This run uses the ASAP7 PDK with modified .lib files. The gates' delay, capacitance and power values were changed, so the results differ from those of the original ASAP7. The other PDK files (.lef, .gds, wire RC) are unchanged.

## src/rtl/dmawr_timer_bank.sv

```systemverilog
// Bank of independent trigger-to-pulse timers with per-channel trigger source/edge,
// output polarity and one-shot / retriggerable / free-running modes.
module dmawr_timer_bank #(
    parameter int  NUM_TIMERS = 4,
    parameter int  NUM_TRIG   = 8,
    parameter int  CNT_WIDTH  = 24,
    localparam int ADDR_W     = $clog2(NUM_TIMERS) + 2
) (
    input  logic                  sysclk,
    input  logic                  sysrst_n,
    input  logic                  reg_write,
    input  logic                  reg_read,
    input  logic [ADDR_W-1:0]     reg_addr,
    input  logic [31:0]           reg_wdata,
    output logic [31:0]           reg_rdata,
    output logic                  reg_rdata_valid,
    input  logic [NUM_TRIG-1:0]   trig_in,
    output logic [NUM_TIMERS-1:0] timer_out,
    output logic [NUM_TIMERS-1:0] irq_end
);
    typedef enum logic [1:0] {
        S_IDLE   = 2'd0,
        S_DELAY  = 2'd1,
        S_ACTIVE = 2'd2
    } state_t;

    logic [NUM_TRIG-1:0]              r_trig_d;
    logic [255:0]                     w_trig_cur;
    logic [255:0]                     w_trig_prev;
    logic [255:0]                     w_rise;
    logic [255:0]                     w_fall;
    logic [31:0]                      w_chan;
    logic [NUM_TIMERS-1:0][31:0]      w_ch_rdata;
    logic [31:0]                      w_rd_mux;
    logic [31:0]                      r_rdata;
    logic                             r_rdata_valid;
    logic                             w_unused;

    // Zero padding to 256 lanes means a select beyond NUM_TRIG never sees an edge.
    assign w_trig_cur  = 256'(trig_in);
    assign w_trig_prev = 256'(r_trig_d);
    assign w_rise      = w_trig_cur & ~w_trig_prev;
    assign w_fall      = ~w_trig_cur & w_trig_prev;
    assign w_chan      = 32'(reg_addr >> 2);
    assign w_unused    = ^reg_wdata;

    always_ff @(posedge sysclk or negedge sysrst_n) begin
        if (!sysrst_n) begin
            r_trig_d <= '0;
        end else begin
            r_trig_d <= trig_in;
        end
    end

    for (genvar gi = 0; gi < NUM_TIMERS; gi++) begin : g_ch
        state_t               r_state;
        logic [CNT_WIDTH-1:0] r_cnt;
        logic [CNT_WIDTH-1:0] r_delay;
        logic [CNT_WIDTH-1:0] r_width;
        logic                 r_en;
        logic                 r_soft;
        logic                 r_pol;
        logic                 r_edge;
        logic                 r_missed;
        logic                 r_out;
        logic                 r_irq;
        logic [1:0]           r_mode;
        logic [7:0]           r_sel;
        logic                 w_sel_ch;
        logic                 w_wr;
        logic                 w_ctrl_wr;
        logic                 w_trig;
        logic                 w_retrig;
        logic                 w_freerun;
        logic [CNT_WIDTH-1:0] w_width_m1;

        assign w_sel_ch   = (w_chan == 32'(gi));
        assign w_wr       = reg_write & w_sel_ch;
        assign w_ctrl_wr  = w_wr & (reg_addr[1:0] == 2'd0);
        assign w_trig     = (r_edge ? w_fall[r_sel] : w_rise[r_sel]) | r_soft;
        assign w_retrig   = (r_mode == 2'b01);
        assign w_freerun  = (r_mode == 2'b10);
        // The ACTIVE counter runs down to zero, so it is loaded with WIDTH-1 (WIDTH 0 acts as 1).
        assign w_width_m1 = (r_width == '0) ? '0 : r_width - CNT_WIDTH'(1);

        always_ff @(posedge sysclk or negedge sysrst_n) begin
            if (!sysrst_n) begin
                r_en    <= 1'b0;
                r_mode  <= 2'b00;
                r_soft  <= 1'b0;
                r_pol   <= 1'b0;
                r_edge  <= 1'b0;
                r_sel   <= 8'd0;
                r_delay <= '0;
                r_width <= '0;
            end else begin
                r_soft <= 1'b0;
                if (w_wr) begin
                    case (reg_addr[1:0])
                        2'd0: begin
                            r_en   <= reg_wdata[0];
                            r_mode <= reg_wdata[2:1];
                            r_soft <= reg_wdata[3];
                            r_pol  <= reg_wdata[4];
                            r_edge <= reg_wdata[5];
                            r_sel  <= reg_wdata[15:8];
                        end
                        2'd1:    r_delay <= reg_wdata[CNT_WIDTH-1:0];
                        2'd2:    r_width <= reg_wdata[CNT_WIDTH-1:0];
                        default: ;
                    endcase
                end
            end
        end

        always_ff @(posedge sysclk or negedge sysrst_n) begin
            if (!sysrst_n) begin
                r_state  <= S_IDLE;
                r_cnt    <= '0;
                r_out    <= 1'b0;
                r_irq    <= 1'b0;
                r_missed <= 1'b0;
            end else begin
                r_irq <= 1'b0;
                r_out <= r_pol;
                if (w_ctrl_wr) begin
                    r_missed <= 1'b0;
                end else if (r_en && w_trig && (r_state != S_IDLE) && !w_retrig) begin
                    r_missed <= 1'b1;
                end
                if (!r_en) begin
                    r_state <= S_IDLE;
                end else begin
                    case (r_state)
                        S_IDLE: begin
                            if (w_trig) begin
                                r_state <= S_DELAY;
                                r_cnt   <= r_delay;
                            end
                        end
                        S_DELAY: begin
                            if (w_trig && w_retrig) begin
                                r_cnt <= r_delay;
                            end else if (r_cnt == '0) begin
                                r_state <= S_ACTIVE;
                                r_cnt   <= w_width_m1;
                                r_out   <= ~r_pol;
                            end else begin
                                r_cnt <= r_cnt - CNT_WIDTH'(1);
                            end
                        end
                        S_ACTIVE: begin
                            if (w_trig && w_retrig) begin
                                r_state <= S_DELAY;
                                r_cnt   <= r_delay;
                            end else if (r_cnt == '0) begin
                                r_irq <= 1'b1;
                                if (w_freerun) begin
                                    r_state <= S_DELAY;
                                    r_cnt   <= r_delay;
                                end else begin
                                    r_state <= S_IDLE;
                                end
                            end else begin
                                r_cnt <= r_cnt - CNT_WIDTH'(1);
                                r_out <= ~r_pol;
                            end
                        end
                        default: r_state <= S_IDLE;
                    endcase
                end
            end
        end

        assign w_ch_rdata[gi] = !w_sel_ch ? 32'd0 :
            (reg_addr[1:0] == 2'd0) ? {16'd0, r_sel, 2'b00, r_edge, r_pol, 1'b0, r_mode, r_en} :
            (reg_addr[1:0] == 2'd1) ? 32'(r_delay) :
            (reg_addr[1:0] == 2'd2) ? 32'(r_width) :
                                      {23'd0, r_missed, 6'd0, r_state};
        assign timer_out[gi] = r_out;
        assign irq_end[gi]   = r_irq;
    end

    // At most one channel decodes the address, so an OR acts as the read mux.
    always_comb begin
        w_rd_mux = 32'd0;
        for (int i = 0; i < NUM_TIMERS; i++) begin
            w_rd_mux = w_rd_mux | w_ch_rdata[i];
        end
    end

    always_ff @(posedge sysclk or negedge sysrst_n) begin
        if (!sysrst_n) begin
            r_rdata       <= 32'd0;
            r_rdata_valid <= 1'b0;
        end else begin
            r_rdata_valid <= reg_read;
            if (reg_read) begin
                r_rdata <= w_rd_mux;
            end
        end
    end

    assign reg_rdata       = r_rdata;
    assign reg_rdata_valid = r_rdata_valid;

endmodule
```

## config.mk

```make
export PLATFORM = asap7
export DESIGN_NAME = dmawr_timer_bank
export DESIGN_NICKNAME = d
export VERILOG_FILES = /design/src/rtl/dmawr_timer_bank.sv
export SDC_FILE = /design/constraint.sdc
export NUM_CORES = 1
export LEC_CHECK = 0
export BC_NLDM_LIB_FILES = /design/modified/asap7sc7p5t_AO_RVT_FF_nldm_211120.lib /design/modified/asap7sc7p5t_INVBUF_RVT_FF_nldm_220122.lib /design/modified/asap7sc7p5t_OA_RVT_FF_nldm_211120.lib /design/modified/asap7sc7p5t_SIMPLE_RVT_FF_nldm_211120.lib /design/modified/asap7sc7p5t_SEQ_RVT_FF_nldm_220123.lib
export BUFFER_PORTS_ARGS = -buffer_cell BUFx2_ASAP7_75t_R
export CAP_MARGIN = 20
export CORE_MARGIN = 1.5
export CORE_UTILIZATION = 65
export CORNER = BC
export CTS_CLUSTER_DIAMETER = 25
export CTS_CLUSTER_SIZE = 25
export DETAILED_ROUTE_END_ITERATION = 16
export HOLD_SLACK_MARGIN = 12.0
export PLACE_DENSITY = 0.85
export SETUP_SLACK_MARGIN = 2.0
export SLEW_MARGIN = 40
export SYNTH_ARGS = -nofsm -noshare
export SYNTH_HDL_FRONTEND = slang
export SYNTH_SLANG_ARGS = --single-unit
```

## constraint.sdc

```tcl
# times in ps, capacitances in fF
create_clock -name sysclk -period 365 [get_ports sysclk]
set_input_delay 73 -clock sysclk [delete_from_list [all_inputs] [get_ports sysclk]]
set_output_delay 73 -clock sysclk [all_outputs]
set_load 5 [all_outputs]
```

## asap7_excerpts/config.mk

```make
# Excerpt of asap7/config.mk
# A value set with ?= is a default, which the design's own settings replace.
export DONT_USE_CELLS          = *x1p*_ASAP7* *xp*_ASAP7*
export DONT_USE_CELLS          += SDF* ICG*
export IO_PLACER_H             ?= M4
export IO_PLACER_V             ?= M5
export MIN_ROUTING_LAYER       ?= M2
export MIN_CLK_ROUTING_LAYER   ?= M4
export MAX_ROUTING_LAYER       ?= M7
```

## asap7_excerpts/tech.lef

```lef
# Excerpt of asap7/lef/asap7_tech_1x_201209.lef
LAYER M2
  TYPE ROUTING ;
  DIRECTION HORIZONTAL ;
  WIDTH 0.018 ;
  PITCH 0.045 0.036 ;
END M2
LAYER M3
  TYPE ROUTING ;
  DIRECTION VERTICAL ;
  PITCH 0.036 ;
  WIDTH 0.018 ;
END M3
LAYER M4
  TYPE ROUTING ;
  DIRECTION HORIZONTAL ;
  PITCH 0.048 ;
  WIDTH 0.024 ;
END M4
LAYER M5
  TYPE ROUTING ;
  DIRECTION VERTICAL ;
  PITCH 0.048 ;
  WIDTH 0.024 ;
END M5
LAYER M6
  TYPE ROUTING ;
  DIRECTION HORIZONTAL ;
  PITCH 0.064 ;
  WIDTH 0.032 ;
END M6
LAYER M7
  TYPE ROUTING ;
  DIRECTION VERTICAL ;
  PITCH 0.064 ;
  WIDTH 0.032 ;
  TYPE ROUTING ;
  DIRECTION VERTICAL ;
END M7
# Excerpt of asap7/lef/asap7sc7p5t_28_R_1x_220121a.lef
SITE asap7sc7p5t
  CLASS CORE ;
  SIZE 0.054 BY 0.270 ;
END asap7sc7p5t
```

## asap7_excerpts/setRC.tcl

```tcl
# Excerpt of asap7/setRC.tcl
# kohm/um and fF/um, for estimates until the routed wires are extracted.
set_layer_rc -layer M2 -resistance 4.62311E-02 -capacitance 1.84542E-01
set_layer_rc -layer M3 -resistance 3.63251E-02 -capacitance 1.53955E-01
set_layer_rc -layer M4 -resistance 2.03083E-02 -capacitance 1.89434E-01
set_layer_rc -layer M5 -resistance 1.93005E-02 -capacitance 1.71593E-01
set_layer_rc -layer M6 -resistance 1.18619E-02 -capacitance 1.76146E-01
set_layer_rc -layer M7 -resistance 1.25311E-02 -capacitance 1.47030E-01
set_wire_rc -signal -resistance 3.23151E-02 -capacitance 1.73323E-01
set_wire_rc -clock -resistance 5.13971E-02 -capacitance 1.44549E-01
```

## asap7_excerpts/modified/cells.lib

```liberty
/* modified .lib (not the original values) */
/* Excerpt of the modified library that the flow read. Cells: for some kinds of gate, the type with
   the most total area after synthesis. Some cells of the worst setup path after layout are
   included. Some of that path's arcs have their delay table, with only the index points near the
   path's slews and loads. Of an arc's conditions, only those that set its delay on the path are
   kept. The other tables are samples, cut to their first index points. Units and nominal
   conditions, the same in each file, are given once. Everything else is left out. */
/* /design/modified/asap7sc7p5t_AO_RVT_FF_nldm_211120.lib (modified) */
library (asap7sc7p5t_AO_RVT_FF_nldm_211120) {
  delay_model : table_lookup;
  capacitive_load_unit (1,ff);
  leakage_power_unit : "1pW";
  time_unit : "1ps";
  voltage_unit : "1V";
  nom_voltage : 0.77;
  lu_table_template (delay_template_7x7_x1) {
    variable_1 : input_net_transition;
    variable_2 : total_output_net_capacitance;
  }
  power_lut_template (power_template_7x7_x1) {
    variable_1 : input_transition_time;
    variable_2 : total_output_net_capacitance;
  }
  cell (AO21x1_ASAP7_75t_R) {
    area : 0.08748;
    leakage_power () {
      value : 147.627;
    }
    pin (Y) {
      direction : output;
      function : "(A1 * A2) + (B)";
      internal_power () {
        related_pin : "B";
        when : "(!A1 * !A2)";
        rise_power (power_template_7x7_x1) {
          index_1 ("5, 10, 20");
          index_2 ("0.72, 1.44, 2.88");
          values ( \
            "0.100896, 0.105643, 0.109759", \
            "0.0960514, 0.0999572, 0.104218", \
            "0.0932148, 0.0967553, 0.101255" \
          );
        }
      }
    }
    pin (A1) {
      direction : input;
      capacitance : 0.514607;
      rise_capacitance : 0.514607;
      fall_capacitance : 0.507626;
    }
    pin (A2) {
      direction : input;
      capacitance : 0.526364;
      rise_capacitance : 0.526364;
      fall_capacitance : 0.526221;
    }
    pin (B) {
      direction : input;
      capacitance : 0.526604;
      rise_capacitance : 0.520259;
      fall_capacitance : 0.526604;
    }
  }
  cell (AO221x1_ASAP7_75t_R) {
    area : 0.1458;
    pin (Y) {
      direction : output;
      function : "(A1 * A2) + (B1 * B2) + (C)";
      timing () {
        related_pin : "C";
        timing_sense : positive_unate;
        timing_type : combinational;
        when : "(A1 * !A2 * !B1 * !B2)";
        cell_rise (delay_template_7x7_x1) {
          index_1 ("20, 40");
          index_2 ("0.72, 1.44, 2.88");
          values ( \
            "11.2734, 12.6797, 15.2218", \
            "13.7752, 15.2228, 17.7993" \
          );
        }
      }
    }
    pin (A1) {
      direction : input;
      capacitance : 0.43525;
      rise_capacitance : 0.42901;
      fall_capacitance : 0.43525;
    }
    pin (A2) {
      direction : input;
      capacitance : 0.406876;
      rise_capacitance : 0.404515;
      fall_capacitance : 0.406876;
    }
    pin (B1) {
      direction : input;
      capacitance : 0.473461;
      rise_capacitance : 0.473449;
      fall_capacitance : 0.473461;
    }
    pin (B2) {
      direction : input;
      capacitance : 0.446196;
      rise_capacitance : 0.446196;
      fall_capacitance : 0.441984;
    }
    pin (C) {
      direction : input;
      capacitance : 0.443562;
      rise_capacitance : 0.437151;
      fall_capacitance : 0.443562;
    }
  }
}
/* /design/modified/asap7sc7p5t_INVBUF_RVT_FF_nldm_220122.lib (modified) */
library (asap7sc7p5t_INVBUF_RVT_FF_nldm_211120) {
  lu_table_template (delay_template_7x7_x1) {
    variable_1 : input_net_transition;
    variable_2 : total_output_net_capacitance;
  }
  cell (BUFx2_ASAP7_75t_R) {
    area : 0.0729;
    leakage_power () {
      value : 132.207;
    }
    pin (Y) {
      direction : output;
      function : "A";
    }
    pin (A) {
      direction : input;
      capacitance : 0.55396;
      rise_capacitance : 0.55396;
      fall_capacitance : 0.553638;
    }
  }
  cell (BUFx3_ASAP7_75t_R) {
    area : 0.08748;
    pin (Y) {
      direction : output;
      function : "A";
      timing () {
        related_pin : "A";
        timing_sense : positive_unate;
        timing_type : combinational;
        cell_fall (delay_template_7x7_x1) {
          index_1 ("5, 10, 20, 40");
          index_2 ("11.52, 23.04");
          values ( \
            "12.9929, 18.5294", \
            "13.9751, 19.5199", \
            "15.8651, 21.4055", \
            "18.8708, 24.4375" \
          );
        }
      }
    }
    pin (A) {
      direction : input;
      capacitance : 0.665772;
      rise_capacitance : 0.665631;
      fall_capacitance : 0.665772;
    }
  }
  cell (INVx1_ASAP7_75t_R) {
    area : 0.04374;
    leakage_power () {
      value : 53.1644;
    }
    pin (Y) {
      direction : output;
      function : "!A";
      timing () {
        related_pin : "A";
        timing_sense : negative_unate;
        timing_type : combinational;
        cell_rise (delay_template_7x7_x1) {
          index_1 ("10, 20, 40");
          index_2 ("5.76, 11.52");
          values ( \
            "11.1033, 19.3982", \
            "13.0228, 21.2914", \
            "16.8347, 25.2344" \
          );
        }
      }
    }
    pin (A) {
      direction : input;
      capacitance : 0.69739;
      rise_capacitance : 0.697352;
      fall_capacitance : 0.69739;
    }
  }
}
/* /design/modified/asap7sc7p5t_OA_RVT_FF_nldm_211120.lib (modified) */
library (asap7sc7p5t_OA_RVT_FF_nldm_211120) {
  lu_table_template (delay_template_7x7_x1) {
    variable_1 : input_net_transition;
    variable_2 : total_output_net_capacitance;
  }
  cell (OA211x2_ASAP7_75t_R) {
    area : 0.11664;
    leakage_power () {
      value : 135.14;
    }
    pin (Y) {
      direction : output;
      function : "(A1 * B * C) + (A2 * B * C)";
    }
    pin (A1) {
      direction : input;
      capacitance : 0.411286;
      rise_capacitance : 0.407846;
      fall_capacitance : 0.411286;
    }
    pin (A2) {
      direction : input;
      capacitance : 0.433518;
      rise_capacitance : 0.433251;
      fall_capacitance : 0.433518;
    }
    pin (B) {
      direction : input;
      capacitance : 0.332133;
      rise_capacitance : 0.332133;
      fall_capacitance : 0.327021;
    }
    pin (C) {
      direction : input;
      capacitance : 0.339918;
      rise_capacitance : 0.339918;
      fall_capacitance : 0.333748;
    }
  }
  cell (OA21x2_ASAP7_75t_R) {
    area : 0.10206;
    pin (Y) {
      direction : output;
      function : "(A1 * B) + (A2 * B)";
      timing () {
        related_pin : "B";
        timing_sense : positive_unate;
        timing_type : combinational;
        when : "(A1 * !A2)";
        cell_rise (delay_template_7x7_x1) {
          index_1 ("5, 10");
          index_2 ("1.44, 2.88");
          values ( \
            "13.9497, 16.1435", \
            "14.7393, 16.9317" \
          );
        }
      }
    }
    pin (A1) {
      direction : input;
      capacitance : 0.469951;
      rise_capacitance : 0.463691;
      fall_capacitance : 0.469951;
    }
    pin (A2) {
      direction : input;
      capacitance : 0.492852;
      rise_capacitance : 0.492852;
      fall_capacitance : 0.4928;
    }
    pin (B) {
      direction : input;
      capacitance : 0.483604;
      rise_capacitance : 0.483604;
      fall_capacitance : 0.478232;
    }
  }
}
/* /design/modified/asap7sc7p5t_SIMPLE_RVT_FF_nldm_211120.lib (modified) */
library (asap7sc7p5t_SIMPLE_RVT_FF_nldm_250407) {
  lu_table_template (delay_template_7x7) {
    variable_1 : input_net_transition;
    variable_2 : total_output_net_capacitance;
  }
  power_lut_template (power_template_7x7) {
    variable_1 : input_transition_time;
    variable_2 : total_output_net_capacitance;
  }
  cell (AND3x1_ASAP7_75t_R) {
    area : 0.08748;
    cell_leakage_power : 70.2857;
    leakage_power () {
      value : 70.2857;
    }
    pin (Y) {
      direction : output;
      function : "(A * B * C)";
    }
    pin (A) {
      direction : input;
      capacitance : 0.522658;
      rise_capacitance : 0.521938;
      fall_capacitance : 0.522658;
    }
    pin (B) {
      direction : input;
      capacitance : 0.489958;
      rise_capacitance : 0.489958;
      fall_capacitance : 0.481021;
    }
    pin (C) {
      direction : input;
      capacitance : 0.516334;
      rise_capacitance : 0.516334;
      fall_capacitance : 0.506782;
    }
  }
  cell (AND5x1_ASAP7_75t_R) {
    area : 0.11664;
    pin (Y) {
      direction : output;
      function : "(A * B * C * D * E)";
      timing () {
        related_pin : "A";
        timing_sense : positive_unate;
        timing_type : combinational;
        cell_rise (delay_template_7x7) {
          index_1 ("20, 40, 80");
          index_2 ("5.76, 11.52");
          values ( \
            "34.7364, 47.8049", \
            "38.2379, 51.3483", \
            "42.73, 56.0928" \
          );
        }
      }
    }
    pin (A) {
      direction : input;
      capacitance : 0.452625;
      rise_capacitance : 0.451131;
      fall_capacitance : 0.452625;
    }
    pin (B) {
      direction : input;
      capacitance : 0.416831;
      rise_capacitance : 0.416831;
      fall_capacitance : 0.408726;
    }
    pin (C) {
      direction : input;
      capacitance : 0.415701;
      rise_capacitance : 0.415701;
      fall_capacitance : 0.406874;
    }
    pin (D) {
      direction : input;
      capacitance : 0.415443;
      rise_capacitance : 0.415443;
      fall_capacitance : 0.406132;
    }
    pin (E) {
      direction : input;
      capacitance : 0.448324;
      rise_capacitance : 0.448324;
      fall_capacitance : 0.438318;
    }
  }
  cell (NAND2x1_ASAP7_75t_R) {
    area : 0.08748;
    cell_leakage_power : 132.171;
    leakage_power () {
      value : 132.171;
    }
    pin (Y) {
      direction : output;
      function : "(!A) + (!B)";
    }
    pin (A) {
      direction : input;
      capacitance : 0.960292;
      rise_capacitance : 0.960292;
      fall_capacitance : 0.930326;
    }
    pin (B) {
      direction : input;
      capacitance : 0.961689;
      rise_capacitance : 0.960257;
      fall_capacitance : 0.961689;
    }
  }
  cell (NAND3x1_ASAP7_75t_R) {
    area : 0.16038;
    pin (Y) {
      direction : output;
      function : "(!A) + (!B) + (!C)";
      timing () {
        related_pin : "C";
        timing_sense : negative_unate;
        timing_type : combinational;
        cell_fall (delay_template_7x7) {
          index_1 ("10, 20");
          index_2 ("0.72, 1.44");
          values ( \
            "6.93064, 8.32186", \
            "7.81614, 9.32486" \
          );
        }
      }
    }
    pin (A) {
      direction : input;
      capacitance : 1.26441;
      rise_capacitance : 1.26048;
      fall_capacitance : 1.26441;
    }
    pin (B) {
      direction : input;
      capacitance : 1.22994;
      rise_capacitance : 1.22994;
      fall_capacitance : 1.19;
    }
    pin (C) {
      direction : input;
      capacitance : 1.18673;
      rise_capacitance : 1.18673;
      fall_capacitance : 1.1425;
    }
  }
  cell (NOR2x1_ASAP7_75t_R) {
    area : 0.08748;
    cell_leakage_power : 76.149;
    leakage_power () {
      value : 76.149;
    }
    pin (Y) {
      direction : output;
      function : "(!A * !B)";
      timing () {
        related_pin : "A";
        timing_sense : negative_unate;
        timing_type : combinational;
        cell_rise (delay_template_7x7) {
          index_1 ("5, 10");
          index_2 ("0.72, 1.44, 2.88");
          values ( \
            "4.8051, 6.14292, 8.75952", \
            "5.6682, 7.04872, 9.67841" \
          );
        }
      }
      internal_power () {
        related_pin : "B";
        rise_power (power_template_7x7) {
          index_1 ("5, 10");
          index_2 ("0.72, 1.44");
          values ( \
            "0.454566, 0.465071", \
            "0.442886, 0.451598" \
          );
        }
      }
    }
    pin (A) {
      direction : input;
      capacitance : 1.10033;
      rise_capacitance : 1.06328;
      fall_capacitance : 1.10033;
    }
    pin (B) {
      direction : input;
      capacitance : 1.11523;
      rise_capacitance : 1.11523;
      fall_capacitance : 1.11325;
    }
  }
  cell (OR3x1_ASAP7_75t_R) {
    area : 0.08748;
    cell_leakage_power : 72.0786;
    leakage_power () {
      value : 72.0786;
    }
    pin (Y) {
      direction : output;
      function : "(A) + (B) + (C)";
      timing () {
        related_pin : "A";
        timing_sense : positive_unate;
        timing_type : combinational;
        cell_rise (delay_template_7x7) {
          index_1 ("5, 10, 20");
          index_2 ("0.72, 1.44");
          values ( \
            "9.58611, 11.5835", \
            "10.9365, 12.9364", \
            "12.7811, 14.8097" \
          );
        }
      }
    }
    pin (A) {
      direction : input;
      capacitance : 0.634084;
      rise_capacitance : 0.634084;
      fall_capacitance : 0.632893;
    }
    pin (B) {
      direction : input;
      capacitance : 0.594791;
      rise_capacitance : 0.583416;
      fall_capacitance : 0.594791;
    }
    pin (C) {
      direction : input;
      capacitance : 0.62688;
      rise_capacitance : 0.614168;
      fall_capacitance : 0.62688;
    }
  }
  cell (TIEHIx1_ASAP7_75t_R) {
    area : 0.04374;
    cell_leakage_power : 0.778361;
    leakage_power () {
      value : 0.778361;
    }
    pin (H) {
      direction : output;
      function : "1";
    }
  }
  cell (XNOR2x2_ASAP7_75t_R) {
    area : 0.16038;
    cell_leakage_power : 265.508;
    leakage_power () {
      value : 265.508;
    }
    pin (Y) {
      direction : output;
      function : "(A * B) + (!A * !B)";
      timing () {
        related_pin : "A";
        timing_sense : non_unate;
        timing_type : combinational;
        cell_rise (delay_template_7x7) {
          index_1 ("5, 10");
          index_2 ("1.44, 2.88");
          values ( \
            "14.1, 15.6418", \
            "14.8857, 16.4312" \
          );
        }
      }
    }
    pin (A) {
      direction : input;
      capacitance : 0.887437;
      rise_capacitance : 0.882181;
      fall_capacitance : 0.887437;
    }
    pin (B) {
      direction : input;
      capacitance : 0.831759;
      rise_capacitance : 0.831759;
      fall_capacitance : 0.752938;
    }
  }
}
/* /design/modified/asap7sc7p5t_SEQ_RVT_FF_nldm_220123.lib (modified) */
library (asap7sc7p5t_SEQ_RVT_FF_nldm_220123) {
  lu_table_template (delay_template_7x7) {
    variable_1 : input_net_transition;
    variable_2 : total_output_net_capacitance;
  }
  power_lut_template (passive_power_template_7x1) {
    variable_1 : input_transition_time;
  }
  cell (DFFASRHQNx1_ASAP7_75t_R) {
    area : 0.37908;
    leakage_power () {
      value : 270.753;
    }
    pin (QN) {
      direction : output;
      function : "IQN";
      timing () {
        related_pin : "CLK";
        timing_sense : non_unate;
        timing_type : rising_edge;
        cell_rise (delay_template_7x7) {
          index_1 ("10, 20, 40");
          index_2 ("1.44, 2.88, 5.76, 11.52");
          values ( \
            "39.4809, 44.9634, 54.0588, 69.5688", \
            "42.0266, 47.5086, 56.6069, 72.1111", \
            "45.7177, 51.2012, 60.2988, 75.7967" \
          );
        }
      }
    }
    pin (CLK) {
      direction : input;
      capacitance : 0.553467;
      rise_capacitance : 0.553467;
      fall_capacitance : 0.553254;
      internal_power () {
        when : "(!D * !RESETN * !SETN * !QN)";
        rise_power (passive_power_template_7x1) {
          index_1 ("5, 10, 20");
          values ( \
            "0.22746, 0.224169, 0.220981" \
          );
        }
      }
    }
    pin (D) {
      direction : input;
      capacitance : 0.685772;
      rise_capacitance : 0.685772;
      fall_capacitance : 0.682562;
    }
    pin (RESETN) {
      direction : input;
      capacitance : 0.8832;
      rise_capacitance : 0.8832;
      fall_capacitance : 0.880333;
    }
    pin (SETN) {
      direction : input;
      capacitance : 1.28091;
      rise_capacitance : 1.27832;
      fall_capacitance : 1.28091;
    }
    ff (IQN,IQNN) {
      clear : "!SETN";
      clocked_on : "CLK";
      next_state : "!D";
      preset : "!RESETN";
    }
  }
}
```

Results with the modified .lib:
* Word level (Yosys, flattened, before mapping)
Index checks and enable logic that the tools add are counted. Widths: inputs -> output; s select.
Word-level totals: bits of input ports 48, flip-flop bits (word level) 405, output and inout port bits 41
Operators by class: muxes and demuxes 153, add/subtract/negate cells 8, $lt $le $gt $ge 4, bitwise gates (word level) 23, reductions and logical operators 66, equality and inequality tests 45
Operators by type and width (number):
- $mux 24 | 44
- $not 8->256 | 2
- $pmux 24 s3 | 4
- $and 256x8->256 | 1
- $and 8x256->256 | 1
- $logic_not 24->1 | 8
- $sub 24x1->24 const B | 8
- $or 24x24->24 | 3
- $mux 1 | 65
- $bmux 1 s8 | 8
- $mux 2 | 24
- $lt 8x9->1 const B | 4
- $ne 3x3->1 const B | 12
- $logic_not 32->1 | 1
- $ne 4x4->1 const B | 8
- $reduce_and 4->1 | 8
- $pmux 2 s3 | 4
- $reduce_and 2->1 | 12
- $eq 2x2->1 const B | 11
- $eq 2x1->1 const B | 10
- $logic_and 1x1->1 | 16
- $reduce_bool 2->1 | 8
- $reduce_bool 3->1 | 4
- $logic_not 2->1 | 5
- other kinds (6) | 28

* Longest topological paths before layout
depth after elaboration 11, mapped depth 12, mapped depth without buffers 8

* Least setup slack after synthesis
No wires, ideal clock.
kind input to register, start in trig_in[0], end reg g_ch[1].r_cnt[10], slack 114.5 ps, arrival 236.3 ps, data required time 350.9 ps, library setup time 14.1 ps, stages 10, cell sequence BUFx3 > OR2x2 > OA211x2 > OA211x2 > OR3x2 > OA21x2 > BUFx6f > OA211x2 > OA21x2 > AOI22x1
On the way: cells in the longest elaborated chain, start to end 9
Ends and longest elaborated chain:
- start: declaration | line 17 | input logic [NUM_TRIG-1:0] trig_in,
- $not 8->256 | line 43 | assign w_fall = ~w_trig_cur & w_trig_prev;
- $and 256x8->256 | line 43
- $bmux 1 s8 | line 80 | assign w_trig = (r_edge ? w_fall[r_sel] : w_rise[r_sel]) | r_soft;
- $mux 1 (not written as such) | line 80
- $mux 1 * | line 80
- $or 1x1->1 * | line 80
- $logic_and 1x1->1 | line 142, 153
- $ne 4x4->1 (no source line), or another cell as far along
- $reduce_and 4->1 (no source line) / $pmux 24 s3 (equally long branches)
- end signal: assignment | line 143 | r_cnt <= r_delay;
- end signal: assignment | line 146 | r_cnt <= w_width_m1;
- end signal: assignment | line 155 | r_cnt <= r_delay;
- end: declaration | line 57 | logic [CNT_WIDTH-1:0] r_cnt;
Mark *: on every way between the ends. The rest lies on a longest branch, timed or not. The select of a mux whose other input is x is not followed. A chain may end at the register's enable or synchronous reset.

* Worst setup path after layout
start reg g_ch[0].r_cnt[0], end reg g_ch[0].r_cnt[18]
On the way: cells in the longest elaborated chain, start to end 4
Ends and longest elaborated chain:
- start: declaration | line 57
- start signal: assignment | line 138 | r_cnt <= r_delay;
- start signal: assignment | line 143
- start signal: assignment | line 146
- $sub 24x1->24 / $logic_not 24->1 (equally long branches)
- $mux 24, on equally long branches | line 156, 144
- $mux 24, on equally long branches | line 153, 142
- $pmux 24 s3 | line 134 | case (r_state)
Parallel ways exist; a longest one is shown, timed or not.

* The excerpt's cells in the synthesized netlist
Cells by type:
- DFFASRHQNx1 | number 397, area of all instances 150.495 um^2
- AO21x1 | number 362, area of all instances 31.668 um^2
- NOR2x1 | number 274, area of all instances 23.970 um^2
- XNOR2x2 | number 100, area of all instances 16.038 um^2
- BUFx2 | number 196, area of all instances 14.288 um^2
- OA211x2 | number 121, area of all instances 14.113 um^2
- AND3x1 | number 154, area of all instances 13.472 um^2
- NAND2x1 | number 136, area of all instances 11.897 um^2
- OA21x2 | number 102, area of all instances 10.410 um^2
- INVx1 | number 184, area of all instances 8.048 um^2
- AO221x1 | number 55, area of all instances 8.019 um^2
- OR3x1 | number 69, area of all instances 6.036 um^2
- AND5x1 | number 36, area of all instances 4.199 um^2
- NAND3x1 | number 11, area of all instances 1.764 um^2
- BUFx3 | number 8, area of all instances 0.700 um^2
- TIEHIx1 | number 1, area of all instances 0.044 um^2
- other types (28) | number 602, area of all instances 72.696 um^2
- total | number 2808, area of all instances 387.857 um^2

* Cell delays on the worst setup path of the routed design
Loads are pin plus wire capacitance. Wire resistance can move a delay away from a plain table lookup.
Launch: kind register to register, clock arrival at the launching flip-flop 41.2 ps
Arcs:
- DFFASRHQNx1 | pins CLK->QN, edges rise->rise, input wire delay 0.0 ps, slew at the input 11.1 ps, fanout 7, output load 5.33 fF, arc delay 52.4 ps, output arrival 93.7 ps
- AND5x1 | pins A->Y, edges rise->rise, input wire delay 1.2 ps, slew at the input 40.6 ps, fanout 7, output load 5.36 fF, arc delay 36.7 ps, output arrival 131.6 ps
- AND5x1 | pins B->Y, edges rise->rise, input wire delay 1.8 ps, slew at the input 33.9 ps, fanout 1, output load 1.58 fF, arc delay 28.2 ps, output arrival 161.5 ps
- NAND3x1 | pins C->Y, edges rise->fall, input wire delay 0.3 ps, slew at the input 14.2 ps, fanout 1, output load 0.92 fF, arc delay 7.7 ps, output arrival 169.5 ps
- BUFx3 | pins A->Y, edges fall->fall, input wire delay 0.1 ps, slew at the input 10.2 ps, fanout 21, output load 16.68 fF, arc delay 13.5 ps, output arrival 183.1 ps
- INVx1 | pins A->Y, edges fall->rise, input wire delay 2.6 ps, slew at the input 22.7 ps, fanout 7, output load 6.26 fF, arc delay 13.5 ps, output arrival 199.2 ps
- OA211x2 | pins B->Y, edges rise->rise, input wire delay 1.6 ps, slew at the input 24.2 ps, fanout 2, output load 1.55 fF, arc delay 20.7 ps, output arrival 221.5 ps
- AO21x1 | pins A2->Y, edges rise->rise, input wire delay 0.0 ps, slew at the input 9.2 ps, fanout 20, output load 18.16 fF, arc delay 34.5 ps, output arrival 256.0 ps
- BUFx3 | pins A->Y, edges rise->rise, input wire delay 6.8 ps, slew at the input 77.9 ps, fanout 14, output load 14.27 fF, arc delay 21.3 ps, output arrival 284.2 ps
- AO221x1 | pins C->Y, edges rise->rise, input wire delay 2.4 ps, slew at the input 22.3 ps, fanout 1, output load 0.90 fF, arc delay 11.9 ps, output arrival 298.5 ps
- OA21x2 | pins B->Y, edges rise->rise, input wire delay 0.1 ps, slew at the input 6.9 ps, fanout 1, output load 0.90 fF, arc delay 13.4 ps, output arrival 312.0 ps
End of the path: arrival 312.1 ps, data required time 393.6 ps, slack 81.4 ps

Results with the modified .lib:
==> impl_metrics.json <==
{
  "status": "finished clean",
  "die_area_sq_um": 752,
  "via_count": 30500,
  "ant_nets": 0,
  "viasPerCell": 9.21,
  "skew_ps": 6.95,
  "clock_path_buffers": 3,
  "slew_headroom_pct": 49.4,
  "synthTopCellsByArea": "DFFASRHQNx1 39%, AO21x1 8.2%, NOR2x1 6.2%",
  "initial_core_util_pct": 65.4,
  "grt_max_degree": 82,
  "core_sq_um": 593,
  "p_int_w": 0.00288,
  "p_per_area_nw_per_um2": 12500,
  "cts_max_level": 1,
  "timing.hold.ws_ps": 29.9,
  "routabilityCongestion": 0.652,
  "ctsRootBufferMaster": "BUFx8",
  "peakVddDrop_mv": 4.15,
  "synth_ff_type": "DFFASRHQNx1",
  "crit_path_start_kind": "flip-flop",
  "fin_crit_ps": 284,
  "drive_above_1_share_pct": 23.8,
  "drc": 0,
  "syn_avg_cell_area_sq_um": 0.138,
  "power.leakage_nw": 307,
  "ctsResizeCount": 0,
  "max_slew.worst_pin.slew_ps": 162,
  "die_w_microns": 27.4,
  "grt_pass1_vias": 26100,
  "yosysWarnings": 1,
  "cp.arrival_ps": 312,
  "rsz0062_at_grt": "false",
  "portBuffers": 72,
  "grt_pass1_wl_microns": 15200,
  "fin_tns_setup_ps": 0,
  "crit_chain": "AND5x1 > AND5x1 > NAND3x1 > BUFx3 > INVx1 > OA211x2 > AO21x1 > BUFx3 > AO221x1 > OA21x2",
  "critical_path.slowest_cell": "DFFASRHQNx1",
  "yosysTopAreaCell": "DFFASRHQNx1",
  "critPathRequiredTime_ps": 394,
  "crit_family": "compound AO/OA/AOI/OAI gates",
  "synth_cell_types": 44,
  "synth_most_common_cell": "DFFASRHQNx1",
  "switching_share_pct": 43.6,
  "cts_sinks": 397,
  "synthTopCellsByCount": "397 x DFFASRHQNx1, 362 x AO21x1, 274 x NOR2x1, 196 x BUFx2, 184 x INVx1",
  "pwr-share-comb_pct": 40.7,
  "holdBufCountCts": 0,
  "holdPathStages": 1,
  "routed_wl_microns": 10400,
  "crit_path_end_kind": "flip-flop",
  "r2r_cells": 10,
  "clk_latency_ps": 45,
  "num_antenna_cells": 0,
  "period_share_pct": 77.7,
  "yosysTopAreaCellShare_pct": 38.8,
  "max-cap-violations": 0,
  "ys_seq_area_share_pct": 38.8,
  "dpl.hpwl_microns": 7560,
  "ys_ff_latch": 397,
  "syn2layout_area_growth_pct": 5.60,
  "reg2reg_slack_ps": 81,
  "rr_startpoint": "g_ch[0].r_cnt[0]",
  "synthArstFlopShare_pct": 100,
  "tritoncts": "done",
  "firstDrtPassIters": 5,
  "nNetsFinal": 3177,
  "rows": 90,
  "postSynthCellCount": 2808,
  "die_h_microns": 27.4,
  "drtIter0Drc": 1115,
  "cts_buffers": 19,
  "post-cts-setup-buffers": 0,
  "r2r-end": "g_ch[0].r_cnt[18]",
  "grt_overflow": 0,
  "netlist_area_sq_um": 388,
  "wire_per_inst_microns": 3.15,
  "pin_count": 89,
  "hp-start": "trig_in[2]",
  "n_fill_cell": 3004,
  "finalHoldViolations": 0,
  "netSwitchingPower_w": 0.00223,
  "critPathMaxStageDelay_ps": 52,
  "clk_pin_slew_ps": 11,
  "worstHoldPathType": "input pin to flip-flop",
  "worstSetupPathType": "flip-flop to flip-flop",
  "drv_slew": 0,
  "p_seq_share_pct": 42.5,
  "p_clk_share_pct": 16.8,
  "path_max_fanout": 21,
  "setup_viol": 0,
  "hold_end": "r_trig_d[2]",
  "path_buf_inv": 3,
  "fmax_mhz": 3530,
  "grt_usage_pct": 15.8
}
registers in the layout, indices dropped and copies added, names as in the netlist:
signal and flops:
g_ch.r_irq 4, g_ch.r_sel 32, g_ch.r_soft 4, g_ch.r_state 8, g_ch.r_pol 4, g_ch.r_missed 4, g_ch.r_delay 96, r_trig_d 8
g_ch.r_mode 8, g_ch.r_edge 4, g_ch.r_out 4, g_ch.r_en 4, reg_rdata 24, g_ch.r_cnt 96, reg_rdata_valid 1, g_ch.r_width 96
worst max path at each step:
| stage | start | end | slack (ps) | cells after the start |
|---|---|---|---|---|
| after floorplan | trig_in[0] | g_ch[1].r_cnt[10] | 115 | 10 |
| after global placement | trig_in[0] | g_ch[1].r_state[0] | 72 | 9 |
| after detailed placement | trig_in[0] | g_ch[1].r_state[0] | 69 | 9 |
| after CTS | g_ch[2].r_sel[0] | g_ch[2].r_cnt[1] | 90 | 8 |
| after global routing | g_ch[0].r_cnt[0] | g_ch[0].r_cnt[14] | 75 | 10 |
| final | g_ch[0].r_cnt[0] | g_ch[0].r_cnt[18] | 81 | 10 |
worst register-to-register path, stage delays in order, from the launching register on:
cell and delay, ps:
DFFASRHQNx1 52, AND5x1 38, AND5x1 30, NAND3x1 8, BUFx3 14, INVx1 16, OA211x2 22, AO21x1 35
BUFx3 28, AO221x1 14, OA21x2 14
per-layer routing:
metal	wire length, microns	global-route usage [%]
M2	2930	35.4
M3	5180	32.6
M4	1910	6.16
M5	357	3.39
M6	22	0.00811
M7	4	0.0515
logic make-up (layout without fill, tap and decap cells):
| family | after synthesis | in the layout | synth area share (%) |
|---|---|---|---|
| buffers and inverters | 393 | 310 | 6.13 |
| AO/OA/AOI/OAI | 935 | 935 | 27.2 |
| AND/OR/NAND/NOR | 944 | 944 | 22.2 |
| XOR/XNOR | 137 | 137 | 5.66 |
| other | 2 | 405 | 0.0226 |
| flip-flops | 397 | 397 | 38.8 |
per-stage QoR:
step	setup WS [ps]	utilization, %	power [W]	cell area, sq um	std cells
floorplan	115	-	0.00381	405	3211
global placement	71.6	68.0	0.00414	404	3287
detailed placement	68.9	68.1	0.00420	404	3288
CTS	90.5	69.1	0.00505	410	3308
global route	75.4	69.1	0.00523	410	3308
finish	81.4	69.1	0.00511	410	3308
cells in the final DEF, fill, tap and decap left out, types with 25 or more instances in the layout:
cell           n
OA211x2      121
TIEHIx1      397
XOR2x2        37
BUFx3         26
AND5x1        36
AO221x1       55
AND4x1        66
NAND2x1      136
AOI22x1       28
AND3x1       154
NOR2x1       274
OR3x1         69
AO32x1        35
OR2x2         42
BUFx2         71
OA22x2        43
DFFASRHQNx1  397
AND2x2       132
OAI21x1       26
INVx1        184
OA21x2       102
OA222x2       25
AOI21x1       67
XNOR2x2      100
AO21x1       362
cell type report:
cell class                      instances  area, sq um  share of cell area [%]
Clock buffer                           19         5.66                    1.38
Sequential cell                       397          150                    36.7
Tie cell                              405         17.7                    4.33
Timing Repair Buffer                  106         8.85                    2.16
Inverter                              184         8.05                    1.96
Tap cell                              180         5.25                    1.28
Clock inverter                          1       0.0583                  0.0142
Multi-Input combinational cell       2016          214                    52.1
power by group through the flow:
| stage | sequential [W] | clock (W) | combinational (W) |
|---|---|---|---|
| floorplan | 0.00198 | 0 | 0.00183 |
| global placement | 0.00214 | 0 | 0.00200 |
| detailed placement | 0.00216 | 0 | 0.00204 |
| CTS | 0.00215 | 0.000849 | 0.00205 |
| global route | 0.00219 | 0.000888 | 0.00215 |
| finish | 0.00217 | 0.000858 | 0.00208 |
No activity file was read; power rests on OpenSTA's default activity.
